==> src/rtl/conv1d_pkg.sv <==
`default_nettype none
// ============================================================================
// Module   : conv1d_pkg
// Purpose  : FSM state encoding and width helpers for the 1D convolution core
// Revision : 1.0 - initial release
// ============================================================================
package conv1d_pkg;

    typedef logic [2:0] state_t;

    localparam state_t ST_IDLE  = 3'd0;
    localparam state_t ST_SETUP = 3'd1;
    localparam state_t ST_FETCH = 3'd2;
    localparam state_t ST_DRAIN = 3'd3;
    localparam state_t ST_WRITE = 3'd4;
    localparam state_t ST_DONE  = 3'd5;

    function automatic int max_int(input int a, input int b);
        return (a > b) ? a : b;
    endfunction

    // Exact accumulation: product width plus one bit per possible term count
    function automatic int acc_width(input int wx, input int wy, input int ax, input int ay);
        return wx + wy + max_int(ax, ay);
    endfunction

    // Output index n reaches sizeX+sizeY-2, which needs one bit beyond the wider size
    function automatic int idx_width(input int ax, input int ay);
        return max_int(ax, ay) + 1;
    endfunction

endpackage
`default_nettype wire

==> src/rtl/conv1d_mac.sv <==
`default_nettype none
// ============================================================================
// Module   : conv1d_mac
// Purpose  : Registered unsigned multiply-accumulate with clear/enable and a
//            wrap or saturate (CONV_SATURATE_EN) output stage
// Revision : 1.0 - initial release
// ============================================================================
module conv1d_mac
    import conv1d_pkg::*;
#(
    parameter int DATA_WIDTH_X = 8,
    parameter int DATA_WIDTH_Y = 8,
    parameter int DATA_WIDTH_Z = 16,
    parameter int ACC_W        = 21
) (
    input  logic                    clk,
    input  logic                    rstn,
    input  logic                    clr_i,
    input  logic                    en_i,
    input  logic [DATA_WIDTH_X-1:0] a_i,
    input  logic [DATA_WIDTH_Y-1:0] b_i,
    output logic [DATA_WIDTH_Z-1:0] res_o
);

    localparam int PROD_W = DATA_WIDTH_X + DATA_WIDTH_Y;

    logic [ACC_W-1:0]  acc_q;
    logic [ACC_W-1:0]  acc_d;
    logic [PROD_W-1:0] w_prod;

    assign w_prod = {{DATA_WIDTH_Y{1'b0}}, a_i} * {{DATA_WIDTH_X{1'b0}}, b_i};

    always_comb begin
        acc_d = acc_q;
        if (clr_i) begin
            acc_d = '0;
        end else if (en_i) begin
            acc_d = acc_q + ACC_W'(w_prod);
        end
    end

    always_ff @(posedge clk) begin
        if (!rstn) begin
            acc_q <= '0;
        end else begin
            acc_q <= acc_d;
        end
    end

    generate
        if (ACC_W > DATA_WIDTH_Z) begin : g_narrow_out
`ifdef CONV_SATURATE_EN
            assign res_o = (|acc_q[ACC_W-1:DATA_WIDTH_Z]) ? '1 : acc_q[DATA_WIDTH_Z-1:0];
`else
            assign res_o = acc_q[DATA_WIDTH_Z-1:0];
`endif
        end else begin : g_wide_out
            assign res_o = DATA_WIDTH_Z'(acc_q);
        end
    endgenerate

endmodule
`default_nettype wire

==> src/rtl/conv1d_param_core.sv <==
`default_nettype none
// ============================================================================
// Module   : conv1d_param_core
// Purpose  : Parametrised 1D convolution z[n] = sum_k x[k]*y[n-k] over
//            external sync-read RAMs; CONV_SATURATE_EN selects saturating output
// Revision : 1.0 - initial release
// ============================================================================
module conv1d_param_core #(
    parameter int DATA_WIDTH_X = 8,
    parameter int DATA_WIDTH_Y = 8,
    parameter int DATA_WIDTH_Z = 16,
    parameter int ADDR_WIDTH_X = 5,
    parameter int ADDR_WIDTH_Y = 5,
    parameter int ADDR_WIDTH_Z = 6
) (
    input  logic                    clk,
    input  logic                    rstn,
    input  logic                    start,
    input  logic [ADDR_WIDTH_X-1:0] sizeX,
    input  logic [ADDR_WIDTH_Y-1:0] sizeY,
    output logic [ADDR_WIDTH_X-1:0] memX_addr,
    input  logic [DATA_WIDTH_X-1:0] dataX,
    output logic [ADDR_WIDTH_Y-1:0] memY_addr,
    input  logic [DATA_WIDTH_Y-1:0] dataY,
    output logic [DATA_WIDTH_Z-1:0] dataZ,
    output logic [ADDR_WIDTH_Z-1:0] memZ_addr,
    output logic                    writeZ,
    output logic                    busy,
    output logic                    done
);
    import conv1d_pkg::*;

    localparam int ACC_W = acc_width(DATA_WIDTH_X, DATA_WIDTH_Y, ADDR_WIDTH_X, ADDR_WIDTH_Y);
    localparam int N_W   = idx_width(ADDR_WIDTH_X, ADDR_WIDTH_Y);

    state_t                  state_q, state_d;
    logic [ADDR_WIDTH_X-1:0] sx_q, sx_d;
    logic [ADDR_WIDTH_Y-1:0] sy_q, sy_d;
    logic [N_W-1:0]          n_q, n_d;
    logic [N_W-1:0]          nlast_q, nlast_d;
    logic [ADDR_WIDTH_X-1:0] kmax_q, kmax_d;
    logic [ADDR_WIDTH_X-1:0] addrx_q, addrx_d;
    logic [ADDR_WIDTH_Y-1:0] addry_q, addry_d;
    logic                    first_q, first_d;
    logic                    writeZ_q, writeZ_d;
    logic [DATA_WIDTH_Z-1:0] dataZ_q, dataZ_d;
    logic [ADDR_WIDTH_Z-1:0] memZ_addr_q, memZ_addr_d;
    logic                    busy_q, busy_d;
    logic                    done_q, done_d;

    logic                    w_mac_clr;
    logic                    w_mac_en;
    logic [DATA_WIDTH_Z-1:0] w_mac_res;
    logic [N_W-1:0]          w_sx_n, w_sy_n, w_kmin_n, w_kmax_n, w_ny_n;

    // Term window for output n: kmin = max(0, n-sizeY+1), kmax = min(n, sizeX-1)
    assign w_sx_n   = N_W'(sx_q);
    assign w_sy_n   = N_W'(sy_q);
    assign w_kmin_n = (n_q >= w_sy_n) ? (n_q - w_sy_n + N_W'(1)) : '0;
    assign w_kmax_n = (n_q < (w_sx_n - N_W'(1))) ? n_q : (w_sx_n - N_W'(1));
    assign w_ny_n   = n_q - w_kmin_n;

    always_comb begin
        state_d     = state_q;
        sx_d        = sx_q;
        sy_d        = sy_q;
        n_d         = n_q;
        nlast_d     = nlast_q;
        kmax_d      = kmax_q;
        addrx_d     = addrx_q;
        addry_d     = addry_q;
        first_d     = first_q;
        writeZ_d    = 1'b0;
        dataZ_d     = '0;
        memZ_addr_d = '0;
        busy_d      = (state_q == ST_SETUP) || (state_q == ST_FETCH) ||
                      (state_q == ST_DRAIN) || (state_q == ST_WRITE);
        done_d      = (state_q == ST_DONE);
        w_mac_clr   = 1'b0;
        w_mac_en    = 1'b0;

        case (state_q)
            ST_IDLE: begin
                if (start) begin
                    sx_d    = sizeX;
                    sy_d    = sizeY;
                    n_d     = '0;
                    nlast_d = N_W'(sizeX) + N_W'(sizeY) - N_W'(2);
                    state_d = ((sizeX == '0) || (sizeY == '0)) ? ST_DONE : ST_SETUP;
                end
            end
            ST_SETUP: begin
                w_mac_clr = 1'b1;
                addrx_d   = ADDR_WIDTH_X'(w_kmin_n);
                addry_d   = ADDR_WIDTH_Y'(w_ny_n);
                kmax_d    = ADDR_WIDTH_X'(w_kmax_n);
                first_d   = 1'b1;
                state_d   = ST_FETCH;
            end
            ST_FETCH: begin
                // RAM data lags the address by one cycle, so the first fetch has nothing to add
                w_mac_en = !first_q;
                first_d  = 1'b0;
                if (addrx_q == kmax_q) begin
                    state_d = ST_DRAIN;
                end else begin
                    addrx_d = addrx_q + ADDR_WIDTH_X'(1);
                    addry_d = addry_q - ADDR_WIDTH_Y'(1);
                end
            end
            ST_DRAIN: begin
                w_mac_en = 1'b1;
                state_d  = ST_WRITE;
            end
            ST_WRITE: begin
                writeZ_d    = 1'b1;
                dataZ_d     = w_mac_res;
                memZ_addr_d = ADDR_WIDTH_Z'(n_q);
                if (n_q == nlast_q) begin
                    state_d = ST_DONE;
                end else begin
                    n_d     = n_q + N_W'(1);
                    state_d = ST_SETUP;
                end
            end
            ST_DONE: begin
                if (!start) begin
                    state_d = ST_IDLE;
                end
            end
            default: state_d = ST_IDLE;
        endcase
    end

    always_ff @(posedge clk) begin
        if (!rstn) begin
            state_q     <= ST_IDLE;
            sx_q        <= '0;
            sy_q        <= '0;
            n_q         <= '0;
            nlast_q     <= '0;
            kmax_q      <= '0;
            addrx_q     <= '0;
            addry_q     <= '0;
            first_q     <= 1'b0;
            writeZ_q    <= 1'b0;
            dataZ_q     <= '0;
            memZ_addr_q <= '0;
            busy_q      <= 1'b0;
            done_q      <= 1'b0;
        end else begin
            state_q     <= state_d;
            sx_q        <= sx_d;
            sy_q        <= sy_d;
            n_q         <= n_d;
            nlast_q     <= nlast_d;
            kmax_q      <= kmax_d;
            addrx_q     <= addrx_d;
            addry_q     <= addry_d;
            first_q     <= first_d;
            writeZ_q    <= writeZ_d;
            dataZ_q     <= dataZ_d;
            memZ_addr_q <= memZ_addr_d;
            busy_q      <= busy_d;
            done_q      <= done_d;
        end
    end

    conv1d_mac #(
        .DATA_WIDTH_X (DATA_WIDTH_X),
        .DATA_WIDTH_Y (DATA_WIDTH_Y),
        .DATA_WIDTH_Z (DATA_WIDTH_Z),
        .ACC_W        (ACC_W)
    ) u_mac (
        .clk   (clk),
        .rstn  (rstn),
        .clr_i (w_mac_clr),
        .en_i  (w_mac_en),
        .a_i   (dataX),
        .b_i   (dataY),
        .res_o (w_mac_res)
    );

    assign memX_addr = addrx_q;
    assign memY_addr = addry_q;
    assign writeZ    = writeZ_q;
    assign dataZ     = dataZ_q;
    assign memZ_addr = memZ_addr_q;
    assign busy      = busy_q;
    assign done      = done_q;

endmodule
`default_nettype wire

==> config.mk <==
export PLATFORM = asap7
export DESIGN_NAME = conv1d_param_core
export DESIGN_NICKNAME = d
export VERILOG_FILES = /design/src/rtl/conv1d_pkg.sv /design/src/rtl/conv1d_mac.sv /design/src/rtl/conv1d_param_core.sv
export SDC_FILE = /design/constraint.sdc
export NUM_CORES = 1
export LEC_CHECK = 0
export BUFFER_PORTS_ARGS = -buffer_cell BUFx4_ASAP7_75t_R
export CAP_MARGIN = 30
export CORE_ASPECT_RATIO = 0.75
export CORE_MARGIN = 1
export CORE_UTILIZATION = 55
export CORNER = BC
export DETAILED_ROUTE_END_ITERATION = 10
export PLACE_DENSITY = 0.78
export SYNTH_ARGS = -nofsm -noshare
export SYNTH_HDL_FRONTEND = slang
export SYNTH_SLANG_ARGS = --single-unit
==> constraint.sdc <==
# times in ps, capacitances in fF
create_clock -name clk -period 660 [get_ports clk]
set_clock_uncertainty 5 [all_clocks]
set_input_delay 66 -clock clk [delete_from_list [all_inputs] [get_ports clk]]
set_output_delay 66 -clock clk [all_outputs]
set_load 2 [all_outputs]
; Word level (Yosys, flattened, before mapping)
; Cells that the tools add are included.
[word_totals]
regBits = 87
inputBits = 29
output_inout_bits = 35
[classes]
mux = 19
n_reduce_logical = 16
multipliers = 1
n_eq_ne = 12
magnitude_cmp = 2
add_sub_neg = 10
bitwise_logic = 1
[ops]
columns = operator, n
row1 = $add 21x16->21, 1
row2 = $mux 5, 4
row3 = $pmux 5 s2, 2
row4 = $pmux 3 s6, 1
row5 = $mul 8x8->16, 1
row6 = $mux 3, 5
row7 = $mux 6, 2
row8 = $pmux 6 s2, 1
row9 = $add 5x1->5 const B, 2
row10 = $logic_not 5->1, 2
row11 = $sub 5x5->5, 2
row12 = $ne 2x2->1 const B, 4
row13 = $add 5x5->6, 1
row14 = $add 6x1->6 const B, 1
row15 = $eq 3x2->1 const B, 2
row16 = $eq 3x3->1 const B, 2
row17 = $eq 6x6->1, 1
row18 = $ge 6x5->1, 1
row19 = $lt 6x6->1, 1
row20 = $reduce_and 2->1, 3
row21 = $reduce_and 3->1, 2
row22 = $sub 5x1->6 const B, 1
row23 = $sub 6x2->6 const B, 1
row24 = $eq 5x5->1, 1
row25 = other kinds (11), 17

; Logic depth before layout (Yosys ltp)
; Gate-level depths: netlist of the first run.
[depth]
word_depth = 5
ltp_mapped = 18

; By module
; A second synthesis of the first run with hierarchy kept.
[unflattened]
cells_unflattened = 885
area_unflattened_um2 = 107.921
[modules_own_cells]
columns = module, n_inst, cells_per_inst, area_per_inst_um2
row1 = conv1d_param_core, 1, 454, 58.422
row2 = conv1d_mac, 1, 431, 49.499

; Worst setup path after synthesis of the first run
; OpenSTA, ideal clock, no wires.
[synth_timing]
kind = input to register
startpoint = input dataY[1]
endpoint = register u_mac.acc_q[15]
path_buffers = 1
path_stages = 15
arrival_ps = 523.7
setup_time_ps = 15.3
setup_slack_ps = 116.0
path_cell_list = BUFx2 NAND2x1 FAx1 INVx1 FAx1 AND2x2 FAx1 NAND2x1 OA211x2 OR4x1 AO221x1 AND3x1 OA211x2 OA31x2 AO221x1
[synth_between]
elab_chain_len = 2
[synth_lines]
columns = item, line_no
row1 = from (decl), conv1d_param_core.sv:24  ; input logic [DATA_WIDTH_Y-1:0] dataY,
row2 = $mul 8x8->16, conv1d_mac.sv:31  ; assign w_prod = {{DATA_WIDTH_Y{1'b0}}, a_i} * {{DATA_WIDTH_X{1'b0}}, b_i};
row3 = $add 21x16->21, conv1d_mac.sv:38  ; acc_d = acc_q + ACC_W'(w_prod);
row4 = to (signal assigned), conv1d_mac.sv:44  ; acc_q <= '0;
row5 = to (signal assigned), conv1d_mac.sv:46  ; acc_q <= acc_d;
row6 = to (decl), conv1d_mac.sv:27  ; logic [ACC_W-1:0] acc_q;
; No other way between the ends.
; A chain may end at the register's enable or synchronous reset.

; Worst setup path in the final report of the first run
; Same ends and word-level chain as after synthesis.

==> results of run 1 <==
## synth_stat cells
cell type,n,area (µm²)
INVx1,126,5.51
DFFHQNx1,82,23.9
NAND2x1,78,6.82
AND2x2,67,5.86
FAx1,53,10.8
XNOR2x2,53,8.50
NOR2x1,43,3.76
OA211x2,41,4.78
BUFx2,40,2.92
AND3x1,36,3.15
AO21x1,30,2.62
XOR2x2,28,4.49
OA21x2,23,2.35
OR2x2,18,1.57
OR3x1,17,1.49
MAJx2,14,1.84
AOI21x1,10,1.17
AO22x1,6,0.787
OAI21x1,6,0.700
OR4x1,5,0.510
AO32x1,4,0.467
AOI221x1,4,0.816
BUFx3,4,0.350
AND4x1,3,0.306
OR5x1,3,0.350
AND2x4,2,0.292
AO221x1,2,0.292
NOR3x1,2,0.321
OA31x2,2,0.437
XNOR2x1,2,0.350
AO222x2,1,0.175
AO31x2,1,0.233
AOI211x1,1,0.175
BUFx6f,1,0.146
OAI22x1,1,0.146
XOR2x1,1,0.175
## per-stage QoR
step	power (mW)	instance area, µm²
finish	1.26	107
global route	1.31	107
CTS	1.26	107
detailed placement	1.10	104
global placement	1.09	104
floorplan	1.03	98.6
## cell families after synthesis
group | Yosys count
xor+xnor | 84
simple gates | 274
compound gates | 132
flops | 82
buf+inv | 171
fa+ha+maj | 67
## layout make-up
cell class / instances / area (µm²)
clock buffer: 15 / 2.41
clock inverter: 1 / 0.0729
fill: 900 / 67.5
inverter: 126 / 5.51
multi-input combinational: 557 / 65.8
sequential: 82 / 23.9
tap: 84 / 2.45
timing repair buffer: 65 / 6.87
## flip-flops by register name, indices dropped and copies added, names as in the netlist
| register | count |
|---|---|
| kmax_q | 5 |
| u_mac.acc_q | 16 |
| state_q | 3 |
| done | 1 |
| n_q | 6 |
| dataZ | 16 |
| nlast_q | 6 |
| memZ_addr | 6 |
| first_q | 1 |
| writeZ | 1 |
| memY_addr | 5 |
| busy | 1 |
| sx_q | 5 |
| memX_addr | 5 |
| sy_q | 5 |
## worst min path at each step
stage                                           start                   to  slack [ps]  cells after the start
after CTS                 u_mac.acc_q[2]$_SDFFE_PP0P_  dataZ[2]$_SDFF_PN0_          33                      1
final                     u_mac.acc_q[2]$_SDFFE_PP0P_  dataZ[2]$_SDFF_PN0_          32                      1
after floorplan           u_mac.acc_q[2]$_SDFFE_PP0P_  dataZ[2]$_SDFF_PN0_          31                      1
after global placement    u_mac.acc_q[2]$_SDFFE_PP0P_  dataZ[2]$_SDFF_PN0_          33                      1
after global routing      u_mac.acc_q[2]$_SDFFE_PP0P_  dataZ[2]$_SDFF_PN0_          32                      1
after detailed placement  u_mac.acc_q[2]$_SDFFE_PP0P_  dataZ[2]$_SDFF_PN0_          32                      1
## layer usage
layer  vias up  routed length [µm]
M7           -                   0
M5           0                  39
M2        3693                 746
M6           0                   0
M3         361                 812
M4          41                 172
M1        2514                   -
## critical path, stage by stage
cell and delay [ps]:
BUFx4 23, NAND2x1 18, FAx1 38, INVx1 13, FAx1 71, AND2x2 34, FAx1 114, NAND2x1 31
OA211x2 24, OR4x1 18, AO221x1 25, AND3x1 25, OA211x2 26, OA31x2 22, AO221x1 14
## power groups by stage
stage / logic (mW) / clock network, mW / registers, mW
finish: 0.814 / 0.167 / 0.282
global route: 0.849 / 0.172 / 0.284
CTS: 0.814 / 0.167 / 0.282
detailed placement: 0.812 / 0 / 0.290
global placement: 0.802 / 0 / 0.289
floorplan: 0.749 / 0 / 0.279
==> impl_metrics.py, run 1 <==
metrics = {
    "status": {
        "outcome": "finished clean",
    },
    "critical_path": {
        "r2r-end": "u_mac.acc_q[15]$_SDFFE_PP0P_",
        "reg2reg_setup_slack_ps": 130,
        "critPathRequiredTime_ps": 695,
        "cp-startpoint": "dataY[1]",
        "crit_end": "u_mac.acc_q[15]$_SDFFE_PP0P_",
        "path_class": "in2reg",
        "worstRegToRegCells": 13,
        "startpoint_type": "input pin",
        "cp_data_arrival_time_ps": 569,
        "r2r-start": "u_mac.acc_q[4]$_SDFFE_PP0P_",
        "cp_max_fo": 11,
        "endpoint_kind": "register",
    },
    "hold_path": {
        "worstHoldPathType": "reg2reg",
    },
    "cts": {
        "htree_levels": 3,
        "clk_pin_slew_ps": 18,
        "clockBufferDepth": 2,
        "ctsHoldBuffers": 0,
        "cts_tree": "built",
        "clock_latency_ps": 48,
        "clock-sinks": 82,
        "cts_setup_buffers": 0,
        "cts_made_buffers": 9,
        "root_buffer": "BUFx4",
        "cts_resized": 0,
    },
    "floorplanning": {
        "die_w_um": 17.5,
        "io_pins": 64,
        "core_um2": 175,
        "rows": 42,
        "dieArea_um2": 237,
        "die_y_um": 13.6,
        "start_util_pct": 56.5,
    },
    "drt": {
        "first_pass_iters": 4,
        "ant_nets": 0,
        "via_per_inst": 7.11,
        "wl_per_cell_um": 1.90,
        "drt_iter0_drc": 118,
        "via_count": 6609,
        "drc_errors": 0,
        "wl_mm": 1.77,
    },
    "timing": {
        "min_period_over_period_pct": 80.9,
        "grt_setup_unrepaired": "no",
        "hold_slack_ps": 32.3,
        "setup_viol": 0,
        "fmax_ghz": 1.87,
        "worstMarginPinSlew_ps": 185,
        "fin_setup_tns_ps": 0,
        "final_max_slew_viol_count": 0,
        "slew-limit-headroom_pct": 42.3,
        "fin_crit_ps": 534,
        "final.setup.worst_slack_ps": 126,
        "hold_viol": 0,
    },
    "yosys": {
        "synth_comb_area_leader": "simple AND/OR/NAND/NOR gates",
        "avgSynthCellArea_um2": 0.122,
        "synth-seq-cells": 82,
        "mappedNetlistNets": 892,
        "synthCells": 810,
        "synth_seq_area_share_pct": 24.3,
        "ys_warn_count": 1,
        "synth_cell_type_count": 36,
        "synth-simple-area-share_pct": 24.8,
        "synthXorXnorAreaFrac_pct": 13.7,
        "syn_area_um2": 98.6,
        "synth_compound_area_share_pct": 15.4,
        "synth_fa_ha_area_share_pct": 12.8,
    },
    "global_route": {
        "grt-ovfl-total": 0,
        "grt_pass1_vias": 6166,
        "grt.total_usage_pct": 9.48,
        "grt_max_degree": 41,
        "busiest_layer": "M2",
        "grtUsagem4_pct": 2.70,
        "grt_pass1_wl_mm": 2.93,
        "m3_usage_pct": 17.6,
        "m2_usage_pct": 24.0,
    },
    "pwr": {
        "p_per_area_nw_per_um2": 11800,
        "power_frac_comb_pct": 64.5,
        "vdd_ir_drop_max_mv": 5.07,
        "p_int_mw": 0.772,
        "clkPwrFrac_pct": 13.2,
        "switching_share_pct": 38.8,
        "seqPwrFrac_pct": 22.4,
        "p_leak_nw": 75.8,
        "switching_power_mw": 0.491,
    },
    "cells_and_area": {
        "layout-drive-gt1-share_pct": 39.1,
        "diodes": 0,
        "finalCoreUtilization_pct": 61.3,
        "final_cell_mix": "126 x INVx1, 82 x DFFHQNx1, 78 x NAND2x1, 72 x BUFx4, 67 x AND2x2",
        "layout.nets": 923,
        "area.growth.synth_to_final_pct": 8.50,
        "final_common_cell": "INVx1",
        "fin_cells": 930,
    },
    "placement": {
        "place_congestion": 0.597,
        "pre_cts_slack_ps": 73.5,
        "port_buffers": 63,
        "place_inst": 913,
        "dpl.hpwl_mm": 1.42,
    },
    "job": {
        "drv_cap": 0,
    },
}
(Power assumes the default switching activity.)
==> inputs of run 2 (changes only) <==
--- a/config.mk
+++ b/config.mk
@@ -12,7 +12,7 @@
 export CORE_UTILIZATION = 55
 export CORNER = BC
 export DETAILED_ROUTE_END_ITERATION = 10
-export PLACE_DENSITY = 0.78
+export PLACE_DENSITY = 0.81
 export SYNTH_ARGS = -nofsm -noshare
 export SYNTH_HDL_FRONTEND = slang
 export SYNTH_SLANG_ARGS = --single-unit
==> constraint.sdc (replaced) <==
# times in ps, capacitances in fF
create_clock -name clk -period 460 [get_ports clk]
set_clock_uncertainty 5 [all_clocks]
set_input_delay 46 -clock clk [delete_from_list [all_inputs] [get_ports clk]]
set_output_delay 46 -clock clk [all_outputs]
set_load 2 [all_outputs]
==> run 2 against run 1 <==
Compared with the run above:
- setup slack lost 110 ps
- critical path depth is 2 lower
- global-route usage fell by 0.23 points
- total power increased by 49%
- worst hold slack got worse by 15 ps
- flip-flop and latch count is the same
- sequential power rose by 43%
- core utilization up 2.9 points
- non-clock buffer count rose by 58
- register-to-register slack got worse by 110 ps
- die area stayed put
- critical path type is now reg2reg
==> impl_metrics.py, run 2 (synthesized netlist as in run 1, its figures left out) <==
metrics = {
    "critical_path": {
        "critPathRequiredTime_ps": 505,
        "worstRegToRegCells": 13,
        "startpoint_type": "register",
        "cp_max_fo": 3,
        "r2r-start": "u_mac.acc_q[6]$_SDFFE_PP0P_",
        "path_class": "reg2reg",
        "cp_data_arrival_time_ps": 489,
        "endpoint_kind": "register",
        "cp-startpoint": "u_mac.acc_q[6]$_SDFFE_PP0P_",
    },
    "global_route": {
        "grt_max_degree": 41,
        "grt-ovfl-total": 0,
        "grt.total_usage_pct": 9.25,
        "grt_pass1_vias": 6221,
        "grt_pass1_wl_mm": 2.88,
    },
    "pwr": {
        "p_leak_nw": 80.4,
        "vdd_ir_drop_max_mv": 6.92,
        "p_per_area_nw_per_um2": 16800,
    },
    "floorplanning": {
        "io_pins": 64,
        "dieArea_um2": 237,
        "die_w_um": 17.5,
        "die_y_um": 13.6,
        "core_um2": 175,
        "start_util_pct": 56.5,
        "rows": 42,
    },
    "cells_and_area": {
        "diodes": 0,
        "layout-drive-gt1-share_pct": 43.4,
        "layout.nets": 981,
        "final_cell_mix": "126 x INVx1, 82 x DFFHQNx1, 76 x NAND2x1, 72 x BUFx4, 67 x AND2x2",
        "final_common_cell": "INVx1",
        "area.growth.synth_to_final_pct": 13.7,
    },
    "hold_path": {
        "min_from": "sizeX[1]",
        "hold_depth": 2,
        "worstHoldPathType": "in2reg",
    },
    "cts": {
        "clk_pin_slew_ps": 22,
        "cts_setup_buffers": 0,
        "clock-sinks": 82,
        "root_buffer": "BUFx4",
        "htree_levels": 3,
        "cts_resized": 0,
        "ctsHoldBuffers": 0,
        "cts_made_buffers": 9,
        "cts_tree": "built",
        "clock_latency_ps": 49,
        "clockBufferDepth": 2,
    },
    "timing": {
        "final.setup.worst_slack_ps": 16.0,
        "hold_slack_ps": 17.5,
        "slew-limit-headroom_pct": 63.4,
        "fin_crit_ps": 444,
        "fmax_ghz": 2.25,
        "fin_setup_tns_ps": 0,
        "min_period_over_period_pct": 96.5,
        "grt_setup_unrepaired": "no",
        "worstMarginPinSlew_ps": 117,
        "setup_viol": 0,
        "hold_viol": 0,
        "final_max_slew_viol_count": 0,
    },
    "drt": {
        "m2_length_um": 736,
        "wl_m4_um": 199,
        "wl_mm": 1.72,
        "route.m3.wl_um": 751,
        "via_count": 6715,
        "drt_iter0_drc": 155,
        "drc_errors": 0,
        "first_pass_iters": 4,
        "wl_per_cell_um": 1.74,
        "via_per_inst": 6.80,
        "ant_nets": 0,
    },
    "placement": {
        "place_congestion": 0.566,
        "dpl.hpwl_mm": 1.42,
        "pre_cts_slack_ps": -19.2,
        "port_buffers": 63,
    },
    "job": {
        "drv_cap": 0,
    },
    "status": {
        "outcome": "finished clean",
    },
}
-- run 2: per-layer routing --
layer	vias up	global-route usage, %
M2	3643	24.2
M1	2633	-
M3	394	16.6
M4	43	2.85
M6	0	0
M5	2	1.51
M7	-	0
-- run 2: where the power goes --
part	switching, mW	internal, mW	total (mW)
clock network	0.107	0.0853	0.193
registers	0.0571	0.346	0.403
logic	0.569	0.716	1.29
-- run 2: layout make-up --
cell class	instances	area, µm²
Timing Repair Buffer	123	12.2
Clock inverter	5	0.729
Inverter	126	5.51
Multi-Input combinational cell	557	65.9
Sequential cell	82	23.9
Clock buffer	11	1.39
Tap cell	84	2.45
Fill cell	919	62.4
-- run 2: path summary, 6_finish.rpt --
| kind | end | slack (ps) |
|---|---|---|
| max | u_mac.acc_q[14]$_SDFFE_PP0P_ | 16 |
| min | sx_q[1]$_SDFFE_PN0P_ | 17 |
| max reg2reg | u_mac.acc_q[14]$_SDFFE_PP0P_ | 16 |
| min reg2reg | dataZ[2]$_SDFF_PN0_ | 33 |
-- run 2: worst max-delay path: stages, from the launching register on --
cell      delay, ps
DFFHQNx1         53
FAx1             48
FAx1             37
INVx1            14
FAx1             30
INVx1            12
FAx1             56
XNOR2x2          35
OA211x2          23
AO22x2           19
OR4x1            29
OA211x2          30
OR4x1            25
OA211x2          26
-- run 2: metrics by stage --
step / instances / total power [mW] / instance area [µm²] / util [%]
global route: 988 / 1.95 / 112 / 64.2
floorplan: 810 / 1.48 / 99.4 / -
global placement: 970 / 1.69 / 109 / 62.7
CTS: 987 / 1.88 / 112 / 64.1
finish: 988 / 1.88 / 112 / 64.2
detailed placement: 971 / 1.70 / 110 / 62.9
==> inputs of run 3 (changes only) <==
--- a/config.mk
+++ b/config.mk
@@ -12,7 +12,7 @@
 export CORE_UTILIZATION = 55
 export CORNER = BC
 export DETAILED_ROUTE_END_ITERATION = 10
-export PLACE_DENSITY = 0.81
+export PLACE_DENSITY = 0.79
 export SYNTH_ARGS = -nofsm -noshare
 export SYNTH_HDL_FRONTEND = slang
 export SYNTH_SLANG_ARGS = --single-unit
==> run 3 against run 2 <==
Compared with the run above:
- maximum frequency rose by 1.9%
- design area rose by 0.45%
- count of clock-buffer cells in the layout rose by 1
- total power rose by 0.62%
- critical path type unchanged
- largest cell class unchanged
==> impl_metrics.py, run 3 (synthesized netlist as in run 1, its figures left out) <==
metrics = {
    "cells_and_area": {
        "final_common_cell": "INVx1",
        "fin_cells": 996,
        "design_area_um2": 113,
        "finalCoreUtilization_pct": 64.5,
        "final_cell_mix": "126 x INVx1, 82 x DFFHQNx1, 76 x NAND2x1, 72 x BUFx4, 67 x AND2x2",
        "layout.nets": 989,
        "area.growth.synth_to_final_pct": 14.2,
        "diodes": 0,
        "layout-drive-gt1-share_pct": 43.9,
    },
    "cts": {
        "cts_setup_buffers": 0,
        "clock-sinks": 82,
        "cts_tree": "built",
        "htree_levels": 3,
        "clk_pin_slew_ps": 21,
        "cts_made_buffers": 9,
        "root_buffer": "BUFx4",
        "clockBufferDepth": 2,
        "ctsHoldBuffers": 0,
        "cts_resized": 0,
        "clock_latency_ps": 49,
    },
    "floorplanning": {
        "start_util_pct": 56.5,
        "core_um2": 175,
        "rows": 42,
        "die_y_um": 13.6,
        "dieArea_um2": 237,
        "io_pins": 64,
        "die_w_um": 17.5,
    },
    "drt": {
        "m2_length_um": 772,
        "via_per_inst": 6.78,
        "wl_per_cell_um": 1.75,
        "wl_m4_um": 184,
        "route.m3.wl_um": 752,
        "wl_mm": 1.74,
        "ant_nets": 0,
        "drt_iter0_drc": 139,
        "drc_errors": 0,
        "via_count": 6753,
        "first_pass_iters": 4,
    },
    "critical_path": {
        "cp_top_family": "adder cells",
        "cpPeakStageDelay_ps": 51,
        "cp_max_fo": 3,
        "r2r-end": "u_mac.acc_q[14]$_SDFFE_PP0P_",
        "crit_slowest_cell": "FAx1",
        "endpoint_kind": "register",
        "worstRegToRegCells": 13,
        "path_class": "reg2reg",
        "critical_path.most_common_cell": "FAx1",
        "reg2reg_setup_slack_ps": 24,
        "r2r-start": "u_mac.acc_q[6]$_SDFFE_PP0P_",
        "critPathBufInv": 2,
        "cp_data_arrival_time_ps": 481,
        "critPathRequiredTime_ps": 505,
        "crit_chain": "FAx1, FAx1, INVx1, FAx1, INVx1, FAx1, XNOR2x2, OA211x2, AO22x2, OR4x1, OA211x2, OR4x1, OA211x2",
        "startpoint_type": "register",
    },
    "timing": {
        "fin_crit_ps": 436,
        "grt_setup_unrepaired": "no",
        "final_max_slew_viol_count": 0,
        "hold_slack_ps": 17.4,
        "min_period_over_period_pct": 94.7,
        "setup_viol": 0,
        "slew-limit-headroom_pct": 63.4,
        "hold_viol": 0,
        "fin_setup_tns_ps": 0,
        "fmax_ghz": 2.29,
        "worstMarginPinSlew_ps": 117,
        "final.setup.worst_slack_ps": 24.2,
    },
    "placement": {
        "placed_cell_area_um2": 110,
        "place_congestion": 0.555,
        "pre_cts_slack_ps": -13.1,
        "place_inst": 979,
        "port_buffers": 63,
        "dpl.hpwl_mm": 1.41,
    },
    "global_route": {
        "grt.total_usage_pct": 9.25,
        "grt-ovfl-total": 0,
        "grt_max_degree": 41,
        "grt_pass1_vias": 6203,
        "grt_pass1_wl_mm": 2.88,
    },
    "hold_path": {
        "hold_path_end": "sy_q[4]$_SDFFE_PN0P_",
        "hold_depth": 2,
        "min_from": "sizeY[4]",
        "worstHoldPathType": "in2reg",
    },
    "pwr": {
        "p_leak_nw": 80.9,
        "p_per_area_nw_per_um2": 16800,
        "p_total_mw": 1.89,
        "vdd_ir_drop_max_mv": 6.78,
    },
    "job": {
        "drv_cap": 0,
    },
    "status": {
        "outcome": "finished clean",
    },
}
-- run 3: where the power goes --
group	internal, mW	switching, mW
registers	0.346	0.0578
clock network	0.0921	0.104
logic	0.719	0.574
-- run 3: how the worst max path moves through the flow --
| stage | cells after the start | start | slack [ps] | to |
|---|---|---|---|---|
| after floorplan | 15 | dataY[0] | -42 | u_mac.acc_q[15]$_SDFFE_PP0P_ |
| after CTS | 13 | u_mac.acc_q[6]$_SDFFE_PP0P_ | 26 | u_mac.acc_q[14]$_SDFFE_PP0P_ |
| after global placement | 16 | dataX[5] | -10 | u_mac.acc_q[15]$_SDFFE_PP0P_ |
| final | 13 | u_mac.acc_q[6]$_SDFFE_PP0P_ | 24 | u_mac.acc_q[14]$_SDFFE_PP0P_ |
| after detailed placement | 16 | dataX[5] | -13 | u_mac.acc_q[15]$_SDFFE_PP0P_ |
| after global routing | 13 | u_mac.acc_q[6]$_SDFFE_PP0P_ | 12 | u_mac.acc_q[14]$_SDFFE_PP0P_ |
-- run 3: worst reg2reg max path, stage by stage (launching register included) --
cell and delay (ps):
DFFHQNx1 51, FAx1 50, FAx1 36, INVx1 14
FAx1 31, INVx1 13, FAx1 51, XNOR2x2 35
OA211x2 23, AO22x2 20, OR4x1 29, OA211x2 30
OR4x1 24, OA211x2 26
-- run 3: cell type report --
type	count	area, µm²
clock inverter	4	0.365
fill	954	61.9
sequential	82	23.9
inverter	126	5.51
tap	84	2.45
timing repair buffer	131	12.9
multi-input combinational	557	65.9
clock buffer	12	1.59
-- run 3: layer usage --
layer  part of all wire, %  track usage (%)
M2                      44             24.2
M3                      43             16.4
M4                      11             3.10
M5                     1.8             1.54
M6                       0                0
M7                       0                0
